**src/rtl/fifo_flags_if.sv**
```systemverilog
// Queue-side bundle of a fifo_flags instance: producer/consumer
// requests plus the occupancy flags sent to flow control.
interface fifo_flags_if #(
  parameter int DATA_WIDTH = 6,
  parameter int ADDR_WIDTH = 3
);
  logic                  enable;
  logic                  push;
  logic [DATA_WIDTH-1:0] data_in;
  logic                  pop;
  logic [DATA_WIDTH-1:0] data_out;
  logic                  valid_out;
  logic [ADDR_WIDTH:0]   count;
  logic                  full;
  logic                  almost_full;
  logic                  empty;
  logic                  almost_empty;
  logic                  overflow_err;
  logic                  underflow_err;

  modport master (
    output enable, push, data_in, pop,
    input  data_out, valid_out, count,
    input  full, almost_full, empty, almost_empty,
    input  overflow_err, underflow_err
  );

  modport slave (
    input  enable, push, data_in, pop,
    output data_out, valid_out, count,
    output full, almost_full, empty, almost_empty,
    output overflow_err, underflow_err
  );
endinterface

```
**src/rtl/fifo_flags.sv**
```systemverilog
// Synchronous FIFO with registered read data and occupancy flags
// for one flow-controlled queue; reads are paused by enable.
module fifo_flags #(
  parameter int DATA_WIDTH = 6,
  parameter int ADDR_WIDTH = 3,
  parameter int AF_THRESH  = 6,
  parameter int AE_THRESH  = 2
) (
  input logic         clk,
  input logic         reset,
  fifo_flags_if.slave bus
);
  localparam int DEPTH = 2 ** ADDR_WIDTH;
  localparam int CW    = ADDR_WIDTH + 1;

  localparam logic [CW-1:0] FULL_N = CW'(DEPTH);
  localparam logic [CW-1:0] AF_N   = CW'(AF_THRESH);
  localparam logic [CW-1:0] AE_N   = CW'(AE_THRESH);

  if (!(AE_THRESH > 0 && AE_THRESH < AF_THRESH &&
        AF_THRESH < DEPTH)) begin : g_bad_thresh
    $error("fifo_flags: need 0 < AE_THRESH < AF_THRESH < DEPTH");
  end

  logic [DATA_WIDTH-1:0] mem [DEPTH];
  logic [ADDR_WIDTH-1:0] wr_ptr;
  logic [ADDR_WIDTH-1:0] rd_ptr;
  logic [CW-1:0]         count_q;
  logic [DATA_WIDTH-1:0] dout_q;
  logic                  valid_q;
  logic                  ovf_q;
  logic                  udf_q;

  logic full_w;
  logic empty_w;
  logic pop_ok;
  logic push_ok;

  assign full_w  = (count_q == FULL_N);
  assign empty_w = (count_q == '0);
  assign pop_ok  = bus.pop & bus.enable & ~empty_w;
  assign push_ok = bus.push & (~full_w | pop_ok);

  // Storage is deliberately left out of reset.
  always_ff @(posedge clk) begin
    if (!reset && push_ok) begin
      mem[wr_ptr] <= bus.data_in;
    end
  end

  always_ff @(posedge clk) begin
    if (reset) begin
      wr_ptr  <= '0;
      rd_ptr  <= '0;
      count_q <= '0;
      dout_q  <= '0;
      valid_q <= 1'b0;
      ovf_q   <= 1'b0;
      udf_q   <= 1'b0;
    end else begin
      valid_q <= pop_ok;
      if (push_ok) begin
        wr_ptr <= wr_ptr + 1'b1;
      end
      if (pop_ok) begin
        rd_ptr <= rd_ptr + 1'b1;
        dout_q <= mem[rd_ptr];
      end
      if (push_ok && !pop_ok) begin
        count_q <= count_q + 1'b1;
      end else if (pop_ok && !push_ok) begin
        count_q <= count_q - 1'b1;
      end
      if (bus.push && full_w && !pop_ok) begin
        ovf_q <= 1'b1;
      end
      if (bus.pop && bus.enable && empty_w) begin
        udf_q <= 1'b1;
      end
    end
  end

  assign bus.data_out      = dout_q;
  assign bus.valid_out     = valid_q;
  assign bus.count         = count_q;
  assign bus.full          = full_w;
  assign bus.almost_full   = (count_q >= AF_N);
  assign bus.empty         = empty_w;
  assign bus.almost_empty  = (count_q <= AE_N);
  assign bus.overflow_err  = ovf_q;
  assign bus.underflow_err = udf_q;
endmodule

```
**src/flat_wrapper.sv**
```systemverilog
// flat-port wrapper written by rule: the top's interface ports become plain ports
module fifo_flags_flat 
#(
  parameter int DATA_WIDTH = 6,
  parameter int ADDR_WIDTH = 3,
  parameter int AF_THRESH  = 6,
  parameter int AE_THRESH  = 2
)
  (clk, reset, bus_enable, bus_push, bus_data_in, bus_pop, bus_data_out, bus_valid_out, bus_count, bus_full, bus_almost_full, bus_empty, bus_almost_empty, bus_overflow_err, bus_underflow_err);
  fifo_flags_if #(.DATA_WIDTH(DATA_WIDTH), .ADDR_WIDTH(ADDR_WIDTH)) bus_i ();
  input logic clk;
  input logic reset;
  input wire logic [$bits(bus_i.enable)-1:0] bus_enable;
  input wire logic [$bits(bus_i.push)-1:0] bus_push;
  input wire logic [$bits(bus_i.data_in)-1:0] bus_data_in;
  input wire logic [$bits(bus_i.pop)-1:0] bus_pop;
  output wire logic [$bits(bus_i.data_out)-1:0] bus_data_out;
  output wire logic [$bits(bus_i.valid_out)-1:0] bus_valid_out;
  output wire logic [$bits(bus_i.count)-1:0] bus_count;
  output wire logic [$bits(bus_i.full)-1:0] bus_full;
  output wire logic [$bits(bus_i.almost_full)-1:0] bus_almost_full;
  output wire logic [$bits(bus_i.empty)-1:0] bus_empty;
  output wire logic [$bits(bus_i.almost_empty)-1:0] bus_almost_empty;
  output wire logic [$bits(bus_i.overflow_err)-1:0] bus_overflow_err;
  output wire logic [$bits(bus_i.underflow_err)-1:0] bus_underflow_err;
  assign bus_i.enable = bus_enable;
  assign bus_i.push = bus_push;
  assign bus_i.data_in = bus_data_in;
  assign bus_i.pop = bus_pop;
  assign bus_data_out = bus_i.data_out;
  assign bus_valid_out = bus_i.valid_out;
  assign bus_count = bus_i.count;
  assign bus_full = bus_i.full;
  assign bus_almost_full = bus_i.almost_full;
  assign bus_empty = bus_i.empty;
  assign bus_almost_empty = bus_i.almost_empty;
  assign bus_overflow_err = bus_i.overflow_err;
  assign bus_underflow_err = bus_i.underflow_err;
  fifo_flags #(.DATA_WIDTH(DATA_WIDTH), .ADDR_WIDTH(ADDR_WIDTH), .AF_THRESH(AF_THRESH), .AE_THRESH(AE_THRESH)) u_core (.clk(clk), .reset(reset), .bus(bus_i));
endmodule
```
**config.mk**
```make
export PLATFORM = ihp-sg13g2
export DESIGN_NAME = fifo_flags_flat
export DESIGN_NICKNAME = d
export VERILOG_FILES = /design/src/rtl/fifo_flags_if.sv /design/src/rtl/fifo_flags.sv /design/src/flat_wrapper.sv
export SDC_FILE = /design/constraint.sdc
export NUM_CORES = 1
export LEC_CHECK = 0
export ABC_AREA = 1
export BUFFER_PORTS_ARGS = -buffer_cell sg13g2_buf_4
export CORE_MARGIN = 20
export CORE_UTILIZATION = 45
export CTS_BUF_LIST = sg13g2_buf_8
export DETAILED_ROUTE_END_ITERATION = 12
export SYNTH_ARGS = -nofsm -noshare
export SYNTH_HDL_FRONTEND = slang
export SYNTH_SLANG_ARGS = --single-unit
```
**constraint.sdc**
```tcl
create_clock -name clk -period 2.9 [get_ports clk]
set_input_delay 0.29 -clock clk [delete_from_list [all_inputs] [get_ports clk]]
set_output_delay 0.29 -clock clk [all_outputs]
set_load 0.03 [all_outputs]
```
# After elaboration in Yosys (flattened, before gate mapping)
# Memory sizes are Yosys's and may differ from the RTL's. A register that Yosys moved wholly into a read port is not among the register bits.
# Index checks and enable logic that the tools add are counted.
[totals] reg_bits=13 ramBits=48 in_bits=11 out_inout_bits=17 wordCells=36 n_memories=1
[memory_table] memory="u_core.mem" depth=8 width=6 rd=1 rd_ports_with_merged_regs=1 wr=1 line="fifo_flags.sv:25" rtl="logic [DATA_WIDTH-1:0] mem [DEPTH];"
[op_classes] addsub=4 order_cmp=2 eq_ne=1 muxes=4 bitwise=6 reduce_logical=12
[ops] cell="$mux W4" count=2
[ops] cell="$logic_and A1 B1 Y1" count=7
[ops] cell="$add A3 B1 Y3 const B" count=2
[ops] cell="$add A4 B1 Y4 const B" count=1
[ops] cell="$eq A4 B4 Y1 const B" count=1
[ops] cell="$ge A4 B3 Y1 const B" count=1
[ops] cell="$le A4 B2 Y1 const B" count=1
[ops] cell="$logic_not A4 Y1" count=1
[ops] cell="$sub A4 B1 Y4 const B" count=1
[ops] cell="$and A1 B1 Y1" count=3
[ops] cell="$logic_not A1 Y1" count=3
[ops] cell="$mux W1" count=2
[ops] cell="$not A1 Y1" count=2
[ops] cell="$reduce_bool A2 Y1" count=1
[ops] cell="$or A1 B1 Y1" count=1

# Depth between registers and ports, before layout
# Gate-level depths: netlist of the first run.
[logic_depth] word_depth=9 depth_mapped=12 mapped_depth_nobuf=12

# Least setup slack after synthesis of the first run
# Ideal clock, no wire load.
[synth_timing] path_kind="register to register" startpoint="register u_core.count_q[0], in the netlist u_core.bus.count[0]" endpoint="memory u_core.mem[5][2]" setup_ns=0.126 arrival_time_ns=1.062 required_ns=2.774 path_slack_ns=1.712 stages_incl_launch_ff=10 n_path_buf=1 period_less_slack_ns=1.188 cell_sequence="dfrbpq_1 -> nor2_2 -> nand3_1 -> nand2_2 -> nor2_2 -> nand2_2 -> nor3_2 -> buf_8 -> nand2_1 -> o21ai_1"
[synth_between] elab_chain_len=8 word_cells_on_any_way=10 cone_classes="eq/ne: 1; mux: 2; bitwise: 5; reduce/logical: 2"
[synth_rtl] element="from (decl)" line="fifo_flags.sv:28" rtl="logic [CW-1:0] count_q;"
[synth_rtl] element="from (signal assigned)" line="fifo_flags.sv:70" rtl="count_q <= count_q + 1'b1;"
[synth_rtl] element="from (signal assigned)" line="fifo_flags.sv:72" rtl="count_q <= count_q - 1'b1;"
[synth_rtl] element="$logic_not A4 Y1" line="fifo_flags.sv:40" rtl="assign empty_w = (count_q == '0);"
[synth_rtl] element="$not A1 Y1" line="fifo_flags.sv:41" rtl="assign pop_ok = bus.pop & bus.enable & ~empty_w;"
[synth_rtl] element="$and A1 B1 Y1" line="fifo_flags.sv:41"
[synth_rtl] element="$or A1 B1 Y1 (*)" line="fifo_flags.sv:42" rtl="assign push_ok = bus.push & (~full_w | pop_ok);"
[synth_rtl] element="$and A1 B1 Y1 (*)" line="fifo_flags.sv:42"
[synth_rtl] element="$logic_and A1 B1 Y1 (*)" line="fifo_flags.sv:46" rtl="if (!reset && push_ok) begin"
[synth_rtl] element="$mux W1 (*)" line="fifo_flags.sv:46"
[synth_rtl] element="$mux W1 (not written as such) (*)" line="fifo_flags.sv:47" rtl="mem[wr_ptr] <= bus.data_in;"
[synth_rtl] element="to (decl)" line="fifo_flags.sv:25"
# Mark *: on every way between the ends. The rest lies on a longest branch, timed or not.

# Worst setup path after layout of the first run
[layout_timing] startpoint="register u_core.count_q[2], in the netlist u_core.bus.count[2]" endpoint="register u_core.count_q[3], in the netlist u_core.bus.count[3]"
[layout_between] elab_chain_len=8 word_cells_on_any_way=16 cone_classes="add/sub: 2; eq/ne: 1; mux: 2; bitwise: 5; reduce/logical: 6"
[layout_rtl] element="$logic_not A4 Y1" line="fifo_flags.sv:40"
[layout_rtl] element="$not A1 Y1" line="fifo_flags.sv:41"
[layout_rtl] element="$and A1 B1 Y1" line="fifo_flags.sv:41"
[layout_rtl] element="$or A1 B1 Y1" line="fifo_flags.sv:42"
[layout_rtl] element="$and A1 B1 Y1" line="fifo_flags.sv:42"
[layout_rtl] element="$logic_not A1 Y1" line="fifo_flags.sv:71" rtl="end else if (pop_ok && !push_ok) begin"
[layout_rtl] element="$logic_and A1 B1 Y1" line="fifo_flags.sv:71"
[layout_rtl] element="$reduce_bool A2 Y1 (no source line)"
# Several ways; a longest one is shown, not always the timed one. The select of a mux whose other input is x is not followed.
# A chain may end at the register's enable or synchronous reset.

==> results of run 1 <==
final cells by class:
cell class | instances | area [µm²] | share of cell area (%)
Clock buffer | 17 | 401 | 5.63
Timing Repair Buffer | 44 | 515 | 7.24
Sequential cell | 67 | 3280 | 46.1
Clock inverter | 13 | 70.8 | 0.994
Inverter | 36 | 209 | 2.93
Multi-Input combinational cell | 246 | 2160 | 30.3
Tie cell | 67 | 486 | 6.83
flip-flops by register name, indices dropped and copies added (netlist names):
name                      cells
u_core.bus.count              4
u_core.bus.data_out           6
u_core.bus.overflow_err       1
u_core.bus.underflow_err      1
u_core.bus.valid_out          1
u_core.mem                   48
u_core.rd_ptr                 3
u_core.wr_ptr                 3
per-layer routing:
metal	share of wire, %	wire length [µm]
Metal2	60	5880
Metal3	39	3840
Metal4	1.1	108
Metal5	0	0
worst max path at each step:
| stage | startpoint | to | cells after the start |
|---|---|---|---|
| floorplan | u_core.bus.count[0] | u_core.mem[5][2] | 9 |
| global placement | bus_enable | u_core.mem[0][4] | 10 |
| detailed placement | bus_enable | u_core.mem[5][5] | 10 |
| CTS | u_core.bus.count[0] | u_core.mem[5][5] | 9 |
| global route | u_core.bus.count[0] | u_core.mem[5][5] | 9 |
| finish | u_core.bus.count[2] | u_core.bus.count[3] | 13 |
power by group:
part	internal (mW)	total [mW]	switching, mW
clock	0.439	0.701	0.262
sequential	1.51	1.57	0.0651
combinational	0.147	0.378	0.231
cells by family (layout without fill, tap and decap cells):
group           count (synthesis)  in the layout
simple gates                  136            136
xor+xnor                        1              1
other cells                     1             67
flops                          67             67
buf+inv                        52            110
compound gates                109            109
worst max-delay path, delay by kind of cell, from the launching register on:
family / cells / cell delay [ps]
flops: 1 / 230
buf+inv: 2 / 230
simple gates: 9 / 650
compound gates: 2 / 160
through the flow:
stage               setup slack, ps  utilization, %  std cells  total power, mW
floorplan                      1710               -        432             1.83
global placement               1440            53.6        460             1.95
detailed placement             1400            53.6        460             1.96
CTS                            1460            57.3        490             2.67
global route                   1280            57.3        490             2.76
finish                         1480            57.3        490             2.65
layout by cell type (no fill, tap or decap):
cell type and count:
a21oi_1 49, a21oi_2 1, a22oi_1 4, and2_1 1, buf_1 17, buf_4 27
buf_8 17, dfrbpq_1 67, inv_1 44, inv_2 4, inv_4 1, nand2_1 60
nand2_2 10, nand2b_1 3, nand3_1 25, nand4_1 2, nor2_1 20, nor2_2 9
nor2b_1 1, nor3_1 3, nor3_2 2, o21ai_1 55, tiehi 67, xnor2_1 1
==> metrics.md, run 1 <==
| Metric | Value |
|---|---|
| Skew final | `1.24 ps` |
| Compound-gate portion of the synthesized area | `17.2%` |
| Synth Instances | `~370` |
| Fillers | `722` |
| CTS sink cnt | `67` |
| Total Routing Usage GR | `6.04%` |
| VDD IR max | `3.55 mV` |
| Outcome | `finished, violations left` |
| Placed cell areas | `about 6600 µm²` |
| Final GP Congestion | `about 0.45` |
| Yosys Warn Count | `1` |
| Share of the synthesized area in the top cell type | `56.3%` |
| Post-synthesis sequential area ratio | `56.3%` |
| DPL Wire Length | `7.72 mm` |
| R2R setup slack | `around 1500 ps` |
| Postcts setup bufs | `0` |
| H-tree Lvls | `4` |
| Syn avg cell area | `15.9 µm²` |
| CP Max Fanout | `8` |
| Slew Limit Fails | `0` |
| Wire per inst | `20.1 µm` |
| Main synth FF type | `dfrbpq_1` |
| # DRC | `0` |
| RR Endpoint | `u_core.bus.count[3]` |
| Worst Reg-to-Reg Cells | `13` |
| Most crowded layer after global routing | `Metal2` |
| Max-fanout violation count | `1` |
| Critical path startpoint category | `flop` |
| Buffers on Ports | `27` |
| Largest family of logic cells by synthesized area | `simple AND/OR/NAND/NOR gates` |
| Syn Std Cell Area | `5830 µm²` |
| Number of buffers created by CTS | `17` |
| Tapcell Cnt | `0` |
| Antenna Violating Nets Remaining | `0` |
| DIE WIDTH | `154 µm` |
| Clk buf depth | `2` |
| CTS clk-pin slew, worst paths | `approximately 30 ps` |
| Worst Path Arrival | `1510 ps` |
| Fmax | `0.704 GHz` |
| Layout area overhead | `22.1%` |
| Most used cell, CP | `nand2_2` |
| Critical path type | `reg -> reg` |
| Final setup violation count | `0` |
| Share of cells above drive strength 1 | `14.5%` |
| Metal3 Use GR | `under 10%` |
| Leading area contributor after synthesis | `dfrbpq_1` |
| Final wirelength | `9.83 mm` |
| Largest net degree at the start of global routing | `17` |
| Worst slew margin | `86.5%` |
| Design Area, Final | `between 7000 and 8000 µm²` |
| R2R Path Start | `u_core.bus.count[2]` |
| Critical path endpoint category | `flop` |
| Worst-Skew Late Latency | `220 ps` |
| Top Ports | `28` |
| PD cells | `372 nW/µm²` |
| Critical path, cell by cell | `nor2_2 > nand2_2 > nand2_2 > buf_1 > inv_4 > nor2_2 > nor2_2 > a21oi_2 > nand2_2 > nand2_2 > nand2_1 > nand2_1 > a21oi_1` |
| Top-count cell post-synth | `dfrbpq_1` |
| Initial antenna violation count | `0` |
| # nets final | `490` |
| TritonCTS clock tree | `built` |
| First-pass GRT wire length | `16.3 mm` |
| Violated checks | `max-fanout violations` |
| Chip height | `between 150 and 200 µm` |
| Yosys reg bits | `67` |
| DR iter-0 viols | `110` |
| DR vias | `2614` |
| Worst Hold End | `u_core.bus.count[1]` |
| Post-synthesis simple-gate area fraction | `19.6%` |
| Post-synth top cells | `67 x dfrbpq_1, 60 x nand2_1, 55 x o21ai_1` |
| Metal2 global-route usage | `16.3%` |
| Hold_sp | `reset` |
| Metal4 GRT Util | `0%` |
| # diodes | `0` |
| Cts repair resizes | `0` |
| Post-route minimum period | `between 1000 and 1500 ps` |
| Vias in the first global route | `between 2000 and 3000` |
| Post-synthesis mux area share | `0%` |
| Die ar. | `23700 µm²` |
| Via density | `5.33` |
| P_leak | `between 300 and 400 nW` |
| WHS | `239 ps` |
| Initial Util | `between 40% and 50%` |
| Highest-delay cell along the critical path | `dfrbpq_1` |
| Final hold vios | `0` |
| Required time worst endpoint | `approximately 3000 ps` |
| Slowest Stage Delay on Critical Path | `230 ps` |
| WHS Path Cells | `2` |
| Xor/xnor share of the synthesized area | `less than 1%` |
| Drt pass-1 iters | `4` |
| Post-route clock period utilization | `49.0%` |
| Hold WC Path Type | `in -> reg` |
| Cell Rows | `29` |
| CTS Hold Buffers Added | `0` |
| Grt ovf | `0` |
| RSZ-0062 raised after global routing | `false` |
| Least-Margin Pin Slew | `338 ps` |
| TNS Setup | `0 ps` |
| Yosys cell types | `25` |
| Top post-synthesis cells by area | `dfrbpq_1 56%, o21ai_1 8.6%, a21oi_1 7.6%, nand2_1 7.5%, nand3_1 3.9%` |
| Core Area | `about 12000 µm²` |
| CTS root buf | `buf_8` |
| Max cap viols | `0` |
Note: power is estimated with default switching activity, not from simulation.
==> run 2, diff against run 1 <==
--- a/config.mk
+++ b/config.mk
@@ -11,6 +11,7 @@
 export CORE_UTILIZATION = 45
 export CTS_BUF_LIST = sg13g2_buf_8
 export DETAILED_ROUTE_END_ITERATION = 12
+export PLACE_DENSITY = 0.67
 export SYNTH_ARGS = -nofsm -noshare
 export SYNTH_HDL_FRONTEND = slang
 export SYNTH_SLANG_ARGS = --single-unit
==> constraint.sdc (replaced) <==
create_clock -name clk -period 1.2 [get_ports clk]
set_input_delay 0.12 -clock clk [delete_from_list [all_inputs] [get_ports clk]]
set_output_delay 0.12 -clock clk [all_outputs]
set_load 0.03 [all_outputs]
==> run 2 against run 1 <==
  * The run still ends with max-fanout violations unresolved
  * Utilization grew 2.9 points
  * Count of clock-buffer cells in the layout is the same
  * Non-clock buffer count grew 28
==> metrics.md, run 2 (synthesis results as in run 1) <==
| Metric | Value |
|---|---|
| Fillers | `668` |
| Layout area overhead | `28.2%` |
| CTS clk-pin slew, worst paths | `30 ps` |
| RSZ-0062 raised after global routing | `true` |
| Outcome | `finished, violations left` |
| PD cells | `867 nW/µm²` |
| Hold WC Path Type | `in -> reg` |
| Most common cell after layout, fill and taps aside | `tiehi` |
| Metal3 Use GR | `9.31%` |
| Antenna Violating Nets Remaining | `0` |
| H-tree Lvls | `4` |
| Final setup violation count | `0` |
| Post-route clock period utilization | `98.8%` |
| Max cap viols | `0` |
| Largest net degree at the start of global routing | `17` |
| Area taken by multi-input logic gates | `2200 µm²` |
| Initial Util | `47.0%` |
| Metal4 GRT Util | `0%` |
| P_leak | `351 nW` |
| CTS Hold Buffers Added | `0` |
| Clk buf depth | `2` |
| # diodes | `0` |
| Fmax | `0.843 GHz` |
| Max-fanout violation count | `1` |
| Core Util, Final | `60.2%` |
| Skew final | `~4.5 ps` |
| Critical path startpoint category | `flop` |
| Wire per inst | `about 20 µm` |
| Final std cells w/o fill | `518` |
| Initial antenna violation count | `0` |
| Total Routing Usage GR | `6.12%` |
| Design Area, Final | `approximately 7500 µm²` |
| Max reg flops | `48` |
| Buffers on Ports | `27` |
| Vias in the first global route | `2692` |
| Final hold vios | `0` |
| Critical path type | `reg -> reg` |
| Commonest non-fill, non-tap cells in the layout | `67 x tiehi, 64 x dfrbpq_1, 55 x o21ai_1` |
| Critical path endpoint category | `flop` |
| TritonCTS clock tree | `built` |
| Core Area | `12400 µm²` |
| DIE WIDTH | `154 µm` |
| CTS root buf | `buf_8` |
| Post-route minimum period | `1190 ps` |
| Metal2 global-route usage | `around 16%` |
| # DRC | `0` |
| Placed cell areas | `about 6800 µm²` |
| First-pass GRT wire length | `16.3 mm` |
| Grt ovf | `0` |
| PnR Total Power | `between 6 and 7 mW` |
| Top reg by flops | `u_core.mem` |
| Chip height | `about 150 µm` |
| Least-Margin Pin Slew | `338 ps` |
| CP Max Fanout | `4` |
| CTS sink cnt | `67` |
| Die ar. | `23700 µm²` |
| Most crowded layer after global routing | `Metal2` |
| Worst-Skew Late Latency | `roughly 230 ps` |
| Worst slew margin | `between 80 and 90%` |
| Final wirelength | `10.5 mm` |
| Share of cells above drive strength 1 | `roughly 19%` |
| Top Ports | `28` |
| Worst Path Arrival | `about 1300 ps` |
| Drt pass-1 iters | `4` |
| Reg area | `3290 µm²` |
| DR vias | `2778` |
| Final GP Congestion | `0.453` |
| Via density | `5.36` |
| Number of buffers created by CTS | `17` |
| Placed cells | `about 470` |
| Tapcell Cnt | `0` |
| Slew Limit Fails | `0` |
| Cell Rows | `29` |
| Violated checks | `max-fanout violations` |
| WHS | `approximately 64 ps` |
| Required time worst endpoint | `1290 ps` |
| VDD IR max | `9.85 mV` |
| # nets final | `518` |
| DPL Wire Length | `around 8.0 mm` |
| DR iter-0 viols | `169` |
## run 2: cell count changes in the layout (fill, tap and decap cells not counted)
cell      previous run  this run
dfrbpq_1            67        64
dfrbpq_2             0         3
buf_1               17        31
nand2_2             10        21
nand2_1             60        49
buf_8               17        22
nor2_2               9        10
buf_2                0         8
nor2_1              20        19
buf_4               27        28
## run 2: metrics by stage
step	setup slack (ps)	setup TNS (ps)
after floorplan	12.1	0
after global placement	60.0	0
after detailed placement	21.5	0
after CTS	7.21	0
after global routing	-52.6	-394
final	13.9	0
## run 2: path summary, 6_finish.rpt
path	end	start	slack (ps)	cells past startpoint
worst max-delay path	u_core.bus.count[3]	u_core.bus.count[3]	10	13
worst max register to register	u_core.bus.count[3]	u_core.bus.count[3]	10	13
worst min-delay path	u_core.mem[0][1]	bus_data_in[1]	60	3
worst min register to register	u_core.mem[1][0]	u_core.mem[1][0]	290	2
## run 2: cell type report
type,count,area share [%]
Sequential cell,67,44.0
Multi-Input combinational cell,246,29.4
Timing Repair Buffer,72,11.0
Tie cell,67,6.50
Clock buffer,17,5.36
Inverter,36,2.79
Clock inverter,13,0.946
## run 2: metal layers
metal   share of wire [%]  wire (µm)
Metal3                 40       4220
Metal4                4.5        468
Metal5               0.17         18
Metal2                 55       5770
## run 2: power by group
part | switching, mW | internal (mW)
Clock | 0.646 | 1.06
Combinational | 0.583 | 0.397
Sequential | 0.153 | 3.64
## run 2: what timing repair did
item / CTS / global route
endpoints found under the setup margin: 0 / 40
resized for setup: 0 / 23
setup buffers: 0 / 14
## run 2: worst max-delay path, cell delays in order (launching register included)
cell and delay [ps]:
dfrbpq_2 200, inv_2 40, nor2_2 50, nand3_1 110
nand2_2 80, buf_1 80, nor2_2 60, inv_2 40
nand2_1 90, nand2_2 70, nand2_2 40, nand2_1 40
nand2_1 50, a21oi_1 90
==> run 3, diff against run 2 <==
--- a/config.mk
+++ b/config.mk
@@ -7,6 +7,7 @@
 export LEC_CHECK = 0
 export ABC_AREA = 1
 export BUFFER_PORTS_ARGS = -buffer_cell sg13g2_buf_4
+export CORE_ASPECT_RATIO = 0.9
 export CORE_MARGIN = 20
 export CORE_UTILIZATION = 45
 export CTS_BUF_LIST = sg13g2_buf_8
==> run 3 against run 2 <==
  * The run still ends with max-fanout violations unresolved
  * Sequential power about the same
  * Critical path type unchanged
  * Flip-flop and latch count stayed put
  * Count of clock-buffer cells in the layout is the same
  * Largest cell class unchanged
  * Fmax is 2.0% higher
  * Via count did not move
  * Global-route usage increased by 0.24 points
==> metrics.md, run 3 (synthesis results as in run 1) <==
| Metric | Value |
|---|---|
| Final wirelength | `10.8 mm` |
| # diodes | `0` |
| DR iter-0 viols | `129` |
| Top Ports | `28` |
| DPL Wire Length | `roughly 8.1 mm` |
| Final setup violation count | `0` |
| Antenna Violating Nets Remaining | `0` |
| Grt ovf | `0` |
| Core Area | `between 10000 and 15000 µm²` |
| Wire per inst | `20.7 µm` |
| # DRC | `0` |
| Required time worst endpoint | `between 1000 and 1500 ps` |
| TritonCTS clock tree | `built` |
| Number of buffers created by CTS | `17` |
| Max reg flops | `48` |
| Hold WC Path Type | `in -> reg` |
| Max cap viols | `0` |
| # nets final | `520` |
| Initial Util | `47.8%` |
| Share of cells above drive strength 1 | `approximately a fifth` |
| Critical path type | `reg -> reg` |
| Via density | `5.34` |
| Critical path startpoint category | `flop` |
| Chip height | `148 µm` |
| Slowest Stage Delay on Critical Path | `210 ps` |
| Cell depth of the worst setup path | `9` |
| Commonest non-fill, non-tap cells in the layout | `67 x tiehi, 65 x dfrbpq_1, 55 x o21ai_1` |
| RSZ-0062 raised after global routing | `true` |
| First-pass GRT wire length | `~17 mm` |
| Largest net degree at the start of global routing | `17` |
| Outcome | `finished, violations left` |
| Die ar. | `23700 µm²` |
| Initial antenna violation count | `0` |
| WHS Path Cells | `2` |
| Max-fanout violation count | `1` |
| CTS Hold Buffers Added | `0` |
| Cell Rows | `27` |
| Most common cell after layout, fill and taps aside | `tiehi` |
| Tapcell Cnt | `0` |
| Buffers on Ports | `27` |
| Core Util, Final | `61.6%` |
| Worst Reg-to-Reg Cells | `9` |
| Post-route minimum period | `approximately 1200 ps` |
| Top reg by flops | `u_core.mem` |
| Fmax | `0.860 GHz` |
| Post-route clock period utilization | `96.9%` |
| CP Max Fanout | `8` |
| Drt pass-1 iters | `4` |
| Skew final | `about 11 ps` |
| PD cells | `871 nW/µm²` |
| Worst Path Arrival | `1260 ps` |
| DIE WIDTH | `160 µm` |
| Worst slew margin | `91.6%` |
| Final GP Congestion | `0.464` |
| Vias in the first global route | `2880` |
| DR vias | `2778` |
| Least-Margin Pin Slew | `211 ps` |
| Clk buf depth | `2` |
| H-tree Lvls | `4` |
| P_leak | `331 nW` |
| Total Routing Usage GR | `6.36%` |
| Layout area overhead | `28.8%` |
| Worst Path Buf+Inv | `3` |
| Slew Limit Fails | `0` |
| Critical path, cell by cell | `inv_4 > nor2_2 > nand3_1 > nand2_2 > buf_1 > nor2_2 > nand3_1 > buf_8 > o21ai_1` |
| Worst-Skew Late Latency | `~230 ps` |
| Violated checks | `max-fanout violations` |
| Critical path endpoint category | `flop` |
| Highest-delay cell along the critical path | `nand3_1` |
| PnR Total Power | `about 6.5 mW` |
| CTS root buf | `buf_8` |
| VDD IR max | `roughly 11 mV` |
| CTS clk-pin slew, worst paths | `roughly 30 ps` |
| Worst path top cell family by delay | `simple AND/OR/NAND/NOR gates` |
| CTS sink cnt | `67` |
| Final hold vios | `0` |
-- run 3: cell count changes in the layout (fill, tap and decap cells not counted), sizes merged --
cell / change
buf: +2
-- run 3: worst paths after layout --
kind                                                from                  endpoint  slack [ps]
worst min-delay path                               reset       u_core.bus.count[1]          60
worst max register to register       u_core.bus.count[3]          u_core.mem[3][2]          40
worst min register to register  u_core.bus.underflow_err  u_core.bus.underflow_err         290
worst max-delay path                 u_core.bus.count[3]          u_core.mem[3][2]          40
-- run 3: per-stage QoR --
| step | setup WS [ps] | cell area [µm²] | hold slack, ps | cells | setup TNS, ps |
|---|---|---|---|---|---|
| 5_1_grt | -44.0 | 7520 | 37.0 | 520 | -627 |
| 3_3_place_gp | -6.56 | 6820 | 279 | 473 | -6.56 |
| 3_5_place_dp | -31.3 | 6820 | 283 | 473 | -31.3 |
| 2_1_floorplan | 12.1 | 6310 | 179 | 432 | 0 |
| 4_1_cts | 4.36 | 7310 | 52.1 | 506 | 0 |
| 6_report | 37.5 | 7520 | 56.1 | 520 | 0 |
-- run 3: final cells by class --
type	instances	area [µm²]
timing repair buffer	74	864
fill	671	4680
inverter	36	212
multi-input combinational	246	2200
sequential	67	3290
clock inverter	13	70.8
tie	67	486
clock buffer	17	401
-- run 3: report_power, final --
group / total (mW) / switching, mW / internal [mW]
logic: 1.02 / 0.609 / 0.415
clock network: 1.73 / 0.666 / 1.06
registers: 3.80 / 0.157 / 3.64
total: 6.55 / 1.43 / 5.12
-- run 3: timing repair --
item / CTS / global route
setup buffers: 3 / 14
endpoints found under the setup margin: 4 / 44
gates resized for setup: 1 / 22
pin swaps: 3 / 7
-- run 3: per-layer routing --
| metal | share of wire (%) | wire, µm | track usage, % |
|---|---|---|---|
| Metal2 | 52 | 5630 | 14.7 |
| Metal3 | 46 | 4960 | 11.1 |
| Metal4 | 1.6 | 168 | 0 |
| Metal5 | 0 | 0 | 0 |
